==> config.mk <==
export PLATFORM = asap7
export DESIGN_NAME = nonrestoring_divider
export DESIGN_NICKNAME = d
export VERILOG_FILES = /design/src/rtl/div_pkg.sv /design/src/rtl/div_sign_fix.sv /design/src/rtl/nonrestoring_divider.sv
export SDC_FILE = /design/constraint.sdc
export NUM_CORES = 1
export LEC_CHECK = 0
export BUFFER_PORTS_ARGS = -buffer_cell BUFx2_ASAP7_75t_R
export CAP_MARGIN = 25
export CORE_ASPECT_RATIO = 1.25
export CORE_UTILIZATION = 47
export CORNER = WC
export CTS_BUF_LIST = BUFx8_ASAP7_75t_R BUFx16f_ASAP7_75t_R
export DETAILED_ROUTE_END_ITERATION = 6
export PLACE_DENSITY = 0.7
export SLEW_MARGIN = 20
export SYNTH_ARGS = -nofsm -noshare
export SYNTH_HDL_FRONTEND = slang
export SYNTH_SLANG_ARGS = --single-unit
==> constraint.sdc <==
# times in ps, capacitances in fF
create_clock -name clk -period 798 [get_ports clk]
set_input_delay 159.6 -clock clk [delete_from_list [all_inputs] [get_ports clk]]
set_output_delay 159.6 -clock clk [all_outputs]
set_load 1 [all_outputs]
==> src/rtl/div_pkg.sv <==
`default_nettype none
// ============================================================================
// Module   : div_pkg
// Purpose  : Shared constants for the sequential divider (and the booth
//            multiplier beside it): FSM state encodings and default widths.
// Contents : c_DEF_N  - default divisor/quotient/remainder width
//            c_DEF_CW - default step-counter width, clog2(c_DEF_N)+1
//            c_IDLE / c_ITER / c_CORR / c_DONE - 2-bit state codes
// Revision : 1.0 - initial release
// ============================================================================
package div_pkg;

    localparam int c_DEF_N  = 8;
    localparam int c_DEF_CW = 4;

    localparam logic [1:0] c_IDLE = 2'd0;
    localparam logic [1:0] c_ITER = 2'd1;
    localparam logic [1:0] c_CORR = 2'd2;
    localparam logic [1:0] c_DONE = 2'd3;

endpackage : div_pkg
`default_nettype wire

==> src/rtl/div_sign_fix.sv <==
`default_nettype none
// ============================================================================
// Module   : div_sign_fix
// Purpose  : Combinational conditional two's-complement negation. With
//            i_neg tied to the operand's sign bit it yields the magnitude;
//            with i_neg as a result sign it applies the sign fix-up.
// Ports    : i_val [W-1:0] - value in
//            i_neg         - 1: output the negation of i_val
//            o_val [W-1:0] - value out
// Revision : 1.0 - initial release
// ============================================================================
module div_sign_fix #(
    parameter int W = 8
) (
    input  logic [W-1:0] i_val,
    input  logic         i_neg,
    output logic [W-1:0] o_val
);

    // The most negative value maps onto itself, which read as unsigned is
    // exactly its magnitude.
    assign o_val = i_neg ? ({W{1'b0}} - i_val) : i_val;

endmodule : div_sign_fix
`default_nettype wire

==> src/rtl/nonrestoring_divider.sv <==
`default_nettype none
// ============================================================================
// Module   : nonrestoring_divider
// Purpose  : Sequential signed divider, 2N-bit dividend by N-bit divisor.
//            Radix-2 non-restoring core on magnitudes, one quotient bit per
//            clock, followed by a single correction/sign fix-up cycle.
// Ports    : clk, rst (sync, active high)
//            start                 - request, sampled only in IDLE
//            dividend [2N-1:0]     - signed, sampled with start
//            divisor  [N-1:0]      - signed, sampled with start
//            quotient [N-1:0]      - signed, truncated toward zero
//            remainder[N-1:0]      - signed, sign follows dividend
//            busy                  - operation in progress
//            done                  - one-cycle result-valid pulse
//            div_by_zero, overflow - status flags, valid with done
//            u [CW-1:0]            - iteration count (debug)
// Revision : 1.0 - initial release
// ============================================================================
module nonrestoring_divider
    import div_pkg::*;
#(
    parameter int N  = c_DEF_N,
    parameter int CW = c_DEF_CW
) (
    input  logic             clk,
    input  logic             rst,
    input  logic             start,
    input  logic [2*N-1:0]   dividend,
    input  logic [N-1:0]     divisor,
    output logic [N-1:0]     quotient,
    output logic [N-1:0]     remainder,
    output logic             busy,
    output logic             done,
    output logic             div_by_zero,
    output logic             overflow,
    output logic [CW-1:0]    u
);

    localparam logic [N-1:0]  c_HALF    = {1'b1, {(N-1){1'b0}}};
    localparam logic [CW-1:0] c_LAST_M1 = CW'(N - 1);

    logic [1:0]     r_state;
    logic [N:0]     r_p;        // signed partial remainder
    logic [N-1:0]   r_a;        // dividend low half, becomes quotient magnitude
    logic [N-1:0]   r_v;        // divisor magnitude
    logic           r_sgn_dd;
    logic           r_sgn_dv;

    logic [2*N-1:0] w_dd_mag;
    logic [N-1:0]   w_dv_mag;
    logic [N:0]     w_p_sh;
    logic [N:0]     w_p_step;
    logic [N-1:0]   w_rem_mag;
    logic           w_q_neg;
    logic           w_q_ovf;
    logic [N-1:0]   w_q_fix;
    logic [N-1:0]   w_r_fix;

    div_sign_fix #(.W(2*N)) u_abs_dd (
        .i_val (dividend),
        .i_neg (dividend[2*N-1]),
        .o_val (w_dd_mag)
    );

    div_sign_fix #(.W(N)) u_abs_dv (
        .i_val (divisor),
        .i_neg (divisor[N-1]),
        .o_val (w_dv_mag)
    );

    // |P| < V <= 2^(N-1) between steps, so P fits N signed bits and the
    // shifted value 2P+bit still fits the N+1-bit register.
    assign w_p_sh   = {r_p[N-1:0], r_a[N-1]};
    assign w_p_step = r_p[N] ? (w_p_sh + {1'b0, r_v}) : (w_p_sh - {1'b0, r_v});

    // Final restore of a negative partial remainder; result is below V.
    assign w_rem_mag = r_p[N] ? (r_p[N-1:0] + r_v) : r_p[N-1:0];

    assign w_q_neg = r_sgn_dd ^ r_sgn_dv;
    // Negative results may reach 2^(N-1); positive ones only 2^(N-1)-1.
    assign w_q_ovf = w_q_neg ? (r_a > c_HALF) : r_a[N-1];

    div_sign_fix #(.W(N)) u_fix_q (
        .i_val (r_a),
        .i_neg (w_q_neg),
        .o_val (w_q_fix)
    );

    div_sign_fix #(.W(N)) u_fix_r (
        .i_val (w_rem_mag),
        .i_neg (r_sgn_dd),
        .o_val (w_r_fix)
    );

    always_ff @(posedge clk) begin
        if (rst) begin
            r_state     <= c_IDLE;
            r_p         <= '0;
            r_a         <= '0;
            r_v         <= '0;
            r_sgn_dd    <= 1'b0;
            r_sgn_dv    <= 1'b0;
            quotient    <= '0;
            remainder   <= '0;
            u           <= '0;
            busy        <= 1'b0;
            done        <= 1'b0;
            div_by_zero <= 1'b0;
            overflow    <= 1'b0;
        end else begin
            done <= 1'b0;
            case (r_state)
                c_IDLE: begin
                    if (start) begin
                        r_p         <= {1'b0, w_dd_mag[2*N-1:N]};
                        r_a         <= w_dd_mag[N-1:0];
                        r_v         <= w_dv_mag;
                        r_sgn_dd    <= dividend[2*N-1];
                        r_sgn_dv    <= divisor[N-1];
                        u           <= '0;
                        div_by_zero <= 1'b0;
                        overflow    <= 1'b0;
                        if (divisor == '0) begin
                            div_by_zero <= 1'b1;
                            quotient    <= '1;
                            remainder   <= dividend[N-1:0];
                            r_state     <= c_DONE;
                        end else if (w_dd_mag[2*N-1:N] >= w_dv_mag) begin
                            // Quotient magnitude cannot fit N bits.
                            overflow    <= 1'b1;
                            quotient    <= '0;
                            remainder   <= '0;
                            r_state     <= c_DONE;
                        end else begin
                            busy        <= 1'b1;
                            r_state     <= c_ITER;
                        end
                    end
                end
                c_ITER: begin
                    r_p <= w_p_step;
                    r_a <= {r_a[N-2:0], ~w_p_step[N]};
                    u   <= u + CW'(1);
                    if (u == c_LAST_M1) begin
                        r_state <= c_CORR;
                    end
                end
                c_CORR: begin
                    if (w_q_ovf) begin
                        overflow  <= 1'b1;
                        quotient  <= '0;
                        remainder <= '0;
                    end else begin
                        quotient  <= w_q_fix;
                        remainder <= w_r_fix;
                    end
                    r_state <= c_DONE;
                end
                c_DONE: begin
                    done    <= 1'b1;
                    busy    <= 1'b0;
                    r_state <= c_IDLE;
                end
                default: r_state <= c_IDLE;
            endcase
        end
    end

endmodule : nonrestoring_divider
`default_nettype wire

==> summary.txt, run 1 <==
Critical path
  – Worst endpoint data arrival time: 782 ps
  – Critical Path Start: r_v[0]
  – R2r endpoint: r_a[0]
  – Reg2Reg Launch Point: r_v[0]
  – Setup crit end: r_a[0]
  – Crit path depth: 13
  – WP buf/inv: 2
  – Maximum fanout along the worst path: 12
  – Setup CP Type: reg -> reg
  – R2R setup slack: 67 ps
  – Cell mode on critical path: FAx1
  – Slowest CP cell: DFFHQNx1
  – Crit path launch type: register
  – CP required: 849 ps
  – Worst path cell trace: NOR2x1 > XNOR2x2 > FAx1 > FAx1 > INVx1 > FAx1 > INVx1 > MAJx2 > OA21x2 > AO221x1 > AND3x1 > OAI21x1 > AO32x1
  – Worst setup EP type: register
  – FF-to-FF path depth: 13
  – Max incr delay on CP: 160 ps
  – Top delay family on crit path: adder cells

Clock tree
  – TritonCTS clock tree: done
  – Max clock buf depth: 2
  – CTS resizes: 0
  – Cts hold-fix bufs: 0
  – H-tree Lvls: 2
  – Worst skew pair latency: 71 ps
  – Worst-path clk slew: 29 ps
  – TritonCTS buffer count: 5
  – Clk root buf: BUFx8
  – # Post-CTS Setup Buffers: 0
  – Clock sinks: 53

Timing
  – Fin Hold WS: 90.0 ps
  – Clk_skew: 4.29 ps
  – Final min period: 731 ps
  – Finish-stage setup viols: 0
  – Final period util: 91.7%
  – Final slew viol count: 0
  – Slew @ Worst Pin: 195 ps
  – Max-slew headroom: 39.1%
  – Peak Freq: 1.37 GHz
  – Unrepaired setup endpoints after global routing: no
  – Hold Violations, Final: 0

Placed design
  – RePlAce Congestion: 0.548
  – Dpl cell area: 71.0 µm²
  – Placed cells: 646
  – Port Buffer Count: 50
  – Hpwl dp: 1.09 mm

Drt
  – First-iteration detailed-routing DRC count: 98
  – First-pass detailed-route iteration total: 4
  – DRT Wirelength: 1.41 mm
  – M3 WL: 756 µm
  – Residual DRC: 0
  – Total number of vias: 4827
  – WL M2: 531 µm
  – Routed WL per cell: 2.15 µm
  – Routed vias/inst: 7.34
  – Post-DRT Antenna Nets: 0
  – M4 WL: 99 µm

Synthesis
  – Synth area leader: DFFHQNx1
  – Main synth FF type: DFFHQNx1
  – Yosys cell types: 43
  – Post-Syn Instances: 543
  – Post-synthesis register bit count: 53
  – YS warnings: 1
  – Synth Net Count: 574
  – Top cell type's share of synthesized area: 22.6%
  – Mapped cell area: 68.2 µm²
  – Mean Syn Cell Area: 0.126 µm²
  – Leading post-synthesis cells by cell area: DFFHQNx1 (23%), XNOR2x2 (9.4%), OA21x2 (6.7%)
  – Post-synthesis async set-or-reset flop share: 0%
  – Register area share after synthesis: 22.6%

Layout
  – Fillers: 738
  – Layout area overhead: 6.80%
  – Share of cells above drive strength 1: 44.8%
  – Final instance area: 72.9 µm²
  – Final nets: 590
  – Post-Layout Cell Count: 658
  – Antenna diode count: 0

Global route
  – GR Overflow Total: 0
  – First-pass GRT wire length: 2.23 mm
  – GRT Total Usage: 8.59%
  – Largest net degree at the start of global routing: 30
  – Vias in the first global route: 4470

Floorplanning
  – Initial Util: 48.0%
  – Die height: 15.5 µm
  – Die width: 12.8 µm
  – Area of the core: 142 µm²
  – Die Area: 198 µm²
  – # rows: 49
  – Number of I/O pins: 51

Job
  – Max-cap violation count: 0

Min path
  – Path type of the worst min-delay path: reg -> reg

Power
  – Static Leak: 826 nW
  – Pwr per Cell Area: 3650 mW/mm²
  – Comb power frac: 49.6%
  – Net Sw Power: 0.0931 mW
  – Worst VDD drop: 1.86 mV
  – Clock network power share: 16.7%
  – Internal: 0.172 mW
  – Seq pwr share: 33.7%
  – Sw Share: 35.0%

Status
  – Status: finished clean
-- kinds of logic after synthesis --
group / synth area share [%]
xor gates and xnor gates: 13.9
adders and majority gates: 2.93
AOI/OAI and AO/OA: 31.5
buffers and inverters: 9.55
DFF: 22.6
and+or+nand+nor: 19.5
-- registers in the layout (all words and copies together) (netlist names) --
| name | cells |
|---|---|
| done | 1 |
| r_v | 8 |
| r_sgn_dd | 1 |
| quotient | 8 |
| r_state | 2 |
| u | 4 |
| r_a | 8 |
| overflow | 1 |
| r_p | 9 |
| busy | 1 |
| remainder | 8 |
| r_sgn_dv | 1 |
| div_by_zero | 1 |
-- cell usage after synthesis, types with 8 or more instances --
library cell  number
AOI21x1           15
OR3x1             21
INVx1             48
AND2x2            15
AOI211x1          17
AO21x1            28
NOR2x1            31
BUFx2             47
AND4x1             8
OR2x2             15
DFFHQNx1          53
OA211x2           22
XNOR2x2           40
MAJx2              9
AND3x1            19
OA21x2            45
NAND2x1           21
XOR2x2            17
-- metal layers --
metal	up-vias	GRT usage, %	share of wire [%]
M7	-	0	0
M2	2660	19.0	38
M6	0	0	0
M4	25	1.69	7.0
M1	1910	-	-
M5	0	1.70	1.8
M3	232	18.9	54
-- cell type report --
class | count | area (µm²) | share of cell area [%]
Multi-Input combinational cell | 388 | 46.3 | 63.5
Clock inverter | 2 | 0.0875 | 0.120
Timing Repair Buffer | 63 | 4.91 | 6.74
Clock buffer | 6 | 1.20 | 1.64
Sequential cell | 53 | 15.5 | 21.2
Inverter | 48 | 2.10 | 2.88
Tap cell | 98 | 2.86 | 3.92
-- placed cells by master (no fill, tap or decap), types with 5 or more instances in the layout --
cell      count
AND2x2       15
AND3x1       19
AND4x1        8
AO21x1       28
AO221x1       6
AOI211x1     17
AOI21x1      15
AOI22x1       5
BUFx2        59
BUFx8         5
DFFHQNx1     53
INVx1        50
MAJx2         9
NAND2x1      21
NOR2x1       31
OA211x2      22
OA21x2       45
OAI21x1       6
OAI22x1       5
OR2x2        15
OR3x1        21
OR4x1         5
XNOR2x2      40
XOR2x2       17
-- metrics by stage --
stage               setup slack, ps  power [mW]  utilization, %  TNS, ps
finish                         66.6       0.266            51.3        0
global route                   46.0       0.275            51.3        0
CTS                            75.0       0.266            50.8        0
detailed placement            -2.28       0.223            49.9    -2.28
global placement               7.03       0.221            49.9        0
floorplan                      35.7       0.211               -        0
-- worst min-delay path by stage --
stage / startpoint / end / slack (ps) / cells past startpoint
2_1_floorplan: div_by_zero / div_by_zero / 83 / 1
3_3_place_gp: div_by_zero / div_by_zero / 87 / 1
3_5_place_dp: div_by_zero / div_by_zero / 88 / 1
4_1_cts: div_by_zero / div_by_zero / 90 / 1
5_1_grt: div_by_zero / div_by_zero / 96 / 1
6_report: div_by_zero / div_by_zero / 90 / 1
-- power groups by stage --
stage	Combinational, mW	Clock (mW)	Sequential [mW]
floorplan	0.127	0	0.0839
global placement	0.130	0	0.0916
detailed placement	0.131	0	0.0918
CTS	0.131	0.0446	0.0895
global route	0.138	0.0465	0.0904
finish	0.132	0.0444	0.0895
-- worst reg2reg max path: stages, from the launching register on --
cell and delay [ps]:
DFFHQNx1 160, NOR2x1 47, XNOR2x2 55, FAx1 36
FAx1 46, INVx1 45, FAx1 53, INVx1 31
MAJx2 53, OA21x2 30, AO221x1 56, AND3x1 31
OAI21x1 25, AO32x1 43
(Power assumes the default switching activity.)
==> run 2: changes to the inputs <==
Settings changed: CORE_MARGIN set to 1, PLACE_DENSITY 0.7 to 0.71, SYNTH_HIERARCHICAL set to 1, SYNTH_MINIMUM_KEEP_SIZE set to 0.
==> run 2 against run 1 <==
  * Wire length shrank 9.8%
  * Cell count down 3.6%
  * Cell area shrank 3.9%
  * Clock-buffer cell count is the same
  * Setup slack lost 27 ps
  * Clock skew increased by 0.53 ps
  * Area after synthesis down 5.6%
  * Non-clock buffer count is 10 higher
==> summary.txt, run 2 <==
Placed design
  – Hpwl dp: 1.02 mm (-6.4%)
  – Port Buffer Count: 50 (unchanged)
  – Dpl ws: -12.4 ps (-10.2 ps)
  – RePlAce Congestion: 0.555 (+1.3%)
  – Placed cells: 626 (-3.1%)

Layout
  – Final core occ: 51.8% (+0.57 points)
  – Storage cell area: 15.5 µm² (unchanged)
  – Number of flip-flops in the largest register: 9 (unchanged)
  – Share of cells above drive strength 1: 44.2% (-0.58 points)
  – Commonest non-fill, non-tap cell in the layout: BUFx2
  – Layout area overhead: 8.72%
  – Post-Layout Cell Count: 634 (-3.6%)
  – Final nets: 570 (-3.4%)
  – Antenna diode count: 0 (unchanged)
  – Top reg by flops: r_p
  – Area occupied by multi-input gates: 41.7 µm² (-9.8%)
  – Fillers: 726 (-1.6%)
  – Most frequent cells in the layout: BUFx2 (70), INVx1 (68), DFFHQNx1 (53), NAND2x1 (45), XNOR2x2 (35)

Synthesis
  – Synth cell count leaders: INVx1 (68), DFFHQNx1 (53), NAND2x1 (45), BUFx2 (39), XNOR2x2 (35)
  – Synth area leader: DFFHQNx1
  – Most numerous cell in the Yosys netlist: INVx1
  – Mapped cell area: 64.4 µm² (-5.6%)
  – Post-synthesis register bit count: 53 (unchanged)
  – Synth Net Count: 538 (-6.3%)
  – YS warnings: 36 (+35)
  – Post-Syn Instances: 505 (-7.0%)
  – Post-synthesis async set-or-reset flop share: 0% (unchanged)
  – Register area share after synthesis: 24.0% (+1.4 points)
  – Mean Syn Cell Area: 0.127 µm² (+1.5%)
  – Yosys cell types: 42 (-2.3%)
  – Top cell type's share of synthesized area: 24.0% (+1.4 points)
  – Main synth FF type: DFFHQNx1
  – Leading post-synthesis cells by cell area: DFFHQNx1 (24%), XNOR2x2 (8.7%), NAND2x1 (6.1%)

Drt
  – Routed WL per cell: 2.01 µm (-6.4%)
  – First-pass detailed-route iteration total: 3 (-1)
  – Residual DRC: 0 (unchanged)
  – Routed vias/inst: 7.02 (-4.3%)
  – First-iteration detailed-routing DRC count: 90 (-8.2%)
  – Total number of vias: 4452 (-7.8%)
  – Post-DRT Antenna Nets: 0 (unchanged)
  – DRT Wirelength: 1.27 mm (-9.8%)

Floorplanning
  – Area of the core: 135 µm² (-5.0%)
  – Number of I/O pins: 51 (unchanged)
  – # rows: 48 (-2.0%)
  – Die height: 15.1 µm (-2.5%)
  – Die width: 12.5 µm (-2.4%)
  – Initial Util: 47.7% (-0.33 points)
  – Die Area: 188 µm² (-4.8%)

Timing
  – Peak Freq: 1.32 GHz (-3.5%)
  – Finish-stage setup viols: 0 (unchanged)
  – Hold Violations, Final: 0 (unchanged)
  – Final slew viol count: 0 (unchanged)
  – Final period util: 95.0% (+3.3 points)
  – Slew @ Worst Pin: 238 ps (+43.3 ps)
  – Max-slew headroom: 25.6% (-14 points)
  – Final worst slack: 39.9 ps (-26.7 ps)
  – Clk_skew: 4.82 ps (+0.533 ps)
  – Final min period: 758 ps (+26.7 ps)
  – Unrepaired setup endpoints after global routing: no
  – Setup TNS: 0 ps (unchanged)

Power
  – Comb power frac: 54.2% (+4.6 points)
  – Static Leak: 743 nW (-10%)
  – Sw Share: 36.0% (+0.94 points)
  – Design Power: 0.302 mW (+14%)
  – Net Sw Power: 0.109 mW (+17%)
  – Internal: 0.193 mW (+12%)
  – Worst VDD drop: 1.92 mV (+3.4%)
  – Pwr per Cell Area: 4320 mW/mm² (+18%)
  – Clock network power share: 15.4% (-1.3 points)
  – Seq pwr share: 30.4% (-3.3 points)

Global route
  – GRT Total Usage: 8.44% (-0.15 points)
  – First-pass GRT wire length: 2.03 mm (-8.9%)
  – GR Overflow Total: 0 (unchanged)
  – Largest net degree at the start of global routing: 26 (-13%)
  – Vias in the first global route: 4281 (-4.2%)

Clock tree
  – Max clock buf depth: 2 (unchanged)
  – Worst skew pair latency: 72 ps (about the same)
  – # Post-CTS Setup Buffers: 0 (unchanged)
  – Clock sinks: 53 (unchanged)
  – Worst-path clk slew: 30 ps (about the same)
  – Cts hold-fix bufs: 0 (unchanged)
  – CTS resizes: 0 (unchanged)
  – TritonCTS buffer count: 5 (unchanged)
  – TritonCTS clock tree: done
  – Clk root buf: BUFx8
  – H-tree Lvls: 2 (unchanged)

Critical path
  – Worst setup EP type: register
  – Maximum fanout along the worst path: 2 (-10)
  – CP required: 845 ps (-4 ps)
  – Crit path launch type: register
  – Setup CP Type: reg -> reg
  – Worst endpoint data arrival time: 805 ps (+23 ps)

Job
  – Max-cap violation count: 0 (unchanged)

Min path
  – Path type of the worst min-delay path: reg -> reg

Status
  – Status: finished clean
## run 2: changes by cell type after synthesis, sizes merged, moves of 15 or more
cell / previous run / this run
AOI221: 1 / 16
NOR2: 32 / 12
NAND2: 21 / 46
AO21: 28 / 9
INV: 48 / 70
## run 2: area by class of cell
cell class | instances | share of cell area (%)
clock buffers | 6 | 1.71
inverters | 70 | 4.42
clock inverters | 2 | 0.250
well taps | 96 | 4.00
multi-input cells | 334 | 59.6
repair buffers | 73 | 7.92
flip-flops and latches | 53 | 22.1
## run 2: path summary, 6_finish.rpt
path | start | to | slack [ps] | depth (start not counted)
max | r_p[0] | remainder[7] | 40 | 17
min | quotient[5] | quotient[5] | 90 | 1
max reg2reg | r_p[0] | remainder[7] | 40 | 17
min reg2reg | quotient[5] | quotient[5] | 90 | 1
## run 2: kinds of logic after synthesis
logic type	synth area share [%]
buffers and inverters	11.2
flip-flops	24.0
XOR/XNOR	15.9
adder cells (fa/ha/maj)	4.76
AO/OA/AOI/OAI	26.8
AND/OR/NAND/NOR	17.4
## run 2: worst max-delay path, cell delays in order, from the launching register on
cell      delay (ps)
DFFHQNx1          92
NOR2x1            28
FAx1              39
MAJx2             52
MAJx2             43
INVx1             20
FAx1              36
INVx1             31
FAx1              33
XOR2x2            57
AND2x2            30
XNOR2x2           62
OR3x1             47
OA21x2            38
XOR2x2            48
AO221x1           41
INVx1             15
AOI221x1          21
## run 2: power by group through the flow
stage	logic (mW)	registers (mW)	clock network, mW
2_1_floorplan	0.150	0.0918	0
3_3_place_gp	0.162	0.0942	0
3_5_place_dp	0.164	0.0942	0
4_1_cts	0.164	0.0920	0.0469
5_1_grt	0.171	0.0931	0.0484
6_report	0.164	0.0920	0.0465
## run 2: metal layers
layer | track usage (%) | wire length (µm) | vias up
M7 | 0 | 0 | -
M6 | 0 | 0 | 0
M5 | 2.49 | 43 | 0
M4 | 1.56 | 73 | 37
M3 | 19.3 | 711 | 175
M2 | 17.1 | 444 | 2485
M1 | - | - | 1755
## run 2: per-stage QoR
stage / area (µm²) / hold WS, ps
finish: 70.0 / 90.3
global route: 70.0 / 93.0
CTS: 70.0 / 91.0
detailed placement: 68.6 / 89.3
global placement: 68.6 / 89.7
floorplan: 64.4 / 85.3
==> run 3: changes to the inputs <==
Settings changed: CORE_UTILIZATION 47 to 60, PLACE_DENSITY 0.71 to 0.86.
==> run 3 against run 2 <==
  * Clock power fell by 15%
  * Critical path type unchanged
  * Via count rose by 0.92%
  * Register-to-register slack got worse by 6 ps
  * Combinational power barely moved
  * Clock-buffer cell count fell by 1
  * Non-clock buffer count rose by 2
  * Global-route usage rose by 1.8 points
  * Setup slack got worse by 6.4 ps
  * First-iteration DRC count did not move
  * Sequential cell count did not move
  * Largest power group unchanged
  * Hold slack got worse by 1.3 ps
==> summary.txt, run 3 (synthesis gave the netlist of run 2 again) <==
Status
  – Status: finished clean

Clock tree
  – H-tree Lvls: 2 (unchanged)
  – CTS resizes: 0 (unchanged)
  – # Post-CTS Setup Buffers: 0 (unchanged)
  – TritonCTS buffer count: 5 (unchanged)
  – Cts hold-fix bufs: 0 (unchanged)
  – Worst-path clk slew: 29 ps (-2 ps)
  – Max clock buf depth: 2 (unchanged)
  – Worst skew pair latency: 73 ps (about the same)
  – TritonCTS clock tree: done
  – Clk root buf: BUFx8
  – Clock sinks: 53 (unchanged)

Global route
  – Largest net degree at the start of global routing: 30 (+15%)
  – GR Overflow Total: 0 (unchanged)
  – GRT Total Usage: 10.2% (+1.8 points)
  – Vias in the first global route: 4301 (+0.47%)
  – First-pass GRT wire length: 2.00 mm (-1.4%)

Critical path
  – Maximum fanout along the worst path: 2 (unchanged)
  – Crit path launch type: register
  – Setup CP Type: reg -> reg
  – Worst setup EP type: register
  – CP required: 843 ps (-2 ps)
  – Worst endpoint data arrival time: 809 ps (+4 ps)

Timing
  – Hold Violations, Final: 0 (unchanged)
  – Final period util: 95.8% (+0.80 points)
  – Final slew viol count: 0 (unchanged)
  – Final worst slack: 33.5 ps (-6.41 ps)
  – Finish-stage setup viols: 0 (unchanged)
  – Fin Hold WS: 89.0 ps (-1.27 ps)
  – Peak Freq: 1.31 GHz (-0.84%)
  – Slew @ Worst Pin: 239 ps (+0.954 ps)
  – Setup TNS: 0 ps (unchanged)
  – Final min period: 765 ps (+6.41 ps)
  – Unrepaired setup endpoints after global routing: no
  – Max-slew headroom: 25.3% (-0.30 points)
  – Clk_skew: 4.85 ps (+0.0262 ps)

Power
  – Clock network power share: 13.3% (-2.1 points)
  – Static Leak: 739 nW (-0.50%)
  – Pwr per Cell Area: 4260 mW/mm² (-1.4%)
  – Sw Share: 36.7% (+0.70 points)
  – Worst VDD drop: 1.91 mV (-0.78%)
  – Net Sw Power: 0.109 mW (-0.14%)
  – Internal: 0.187 mW (-3.1%)
  – Comb power frac: 55.6% (+1.4 points)
  – Seq pwr share: 31.0% (+0.6 points)

Drt
  – First-iteration detailed-routing DRC count: 90 (unchanged)
  – Routed vias/inst: 7.20 (+2.5%)
  – Total number of vias: 4493 (+0.92%)
  – Residual DRC: 0 (unchanged)
  – M4 WL: 100 µm (+37%)
  – Routed WL per cell: 1.97 µm (-2.1%)
  – M3 WL: 669 µm (-5.9%)
  – First-pass detailed-route iteration total: 4 (+1)
  – WL M2: 406 µm (-8.6%)
  – DRT Wirelength: 1.23 mm (-3.6%)
  – Post-DRT Antenna Nets: 0 (unchanged)

Floorplanning
  – Area of the core: 105 µm² (-22%)
  – Die Area: 153 µm² (-19%)
  – Number of I/O pins: 51 (unchanged)
  – Die height: 13.6 µm (-10%)
  – # rows: 42 (-13%)
  – Initial Util: 61.5% (+14 points)
  – Die width: 11.3 µm (-9.6%)

Layout
  – Final nets: 572 (+0.35%)
  – Most frequent cells in the layout: BUFx2 (71), INVx1 (69), DFFHQNx1 (53), NAND2x1 (45), XNOR2x2 (35)
  – Number of flip-flops in the largest register: 9 (unchanged)
  – Top reg by flops: r_p
  – Commonest non-fill, non-tap cell in the layout: BUFx2
  – Layout area overhead: 7.99%
  – Share of cells above drive strength 1: 44.3% (about the same)
  – Antenna diode count: 0 (unchanged)

Placed design
  – Dpl ws: -17.8 ps (-5.38 ps)
  – Port Buffer Count: 50 (unchanged)
  – RePlAce Congestion: 0.605 (+9.1%)
  – Hpwl dp: 969 µm (-4.9%)

Job
  – Max-cap violation count: 0 (unchanged)

Min path
  – Path type of the worst min-delay path: reg -> reg
[run 3: stage by stage]
step	area [µm²]	util (%)	cells	total power [mW]
global route	69.5	66.4	624	0.306
finish	69.5	66.4	624	0.296
detailed placement	68.4	65.4	616	0.258
CTS	69.5	66.4	624	0.296
global placement	68.4	65.4	616	0.255
floorplan	64.4	-	505	0.242
[run 3: final cells by class]
class | instances | area, µm²
clock buffer | 5 | 0.875
clock inverter | 3 | 0.219
fill | 532 | 35.2
inverter | 70 | 3.09
multi-input combinational | 334 | 41.7
sequential | 53 | 15.5
tap | 84 | 2.45
timing repair buffer | 75 | 5.70
[run 3: layer usage]
| metal | GRT usage, % | vias up | share of wire, % |
|---|---|---|---|
| M1 | - | 1765 | - |
| M2 | 20.4 | 2432 | 33 |
| M3 | 22.7 | 246 | 54 |
| M4 | 2.36 | 50 | 8.1 |
| M5 | 3.70 | 0 | 4.1 |
| M6 | 0 | 0 | 0 |
| M7 | 0 | - | 0 |
[run 3: power by group through the flow]
stage	logic [mW]	clock network, mW	registers, mW
after floorplan	0.150	0	0.0918
after global placement	0.161	0	0.0940
after detailed placement	0.164	0	0.0940
after CTS	0.165	0.0392	0.0919
after global routing	0.172	0.0411	0.0929
final	0.165	0.0395	0.0919
[run 3: worst max-delay path, cell delays in order (launching register included)]
cell      delay [ps]
DFFHQNx1          92
NOR2x1            28
FAx1              40
MAJx2             52
MAJx2             43
INVx1             20
FAx1              38
INVx1             31
FAx1              32
XOR2x2            57
AND2x2            31
XNOR2x2           62
OR3x1             47
OA21x2            38
XOR2x2            48
AO221x1           40
INVx1             15
AOI221x1          21
[run 3: path summary, 6_finish.rpt]
kind,from,end,cells after the start,slack (ps)
min reg2reg,quotient[7],quotient[7],1,89
max reg2reg,r_p[0],remainder[7],17,33
max,r_p[0],remainder[7],17,33
min,quotient[7],quotient[7],1,89
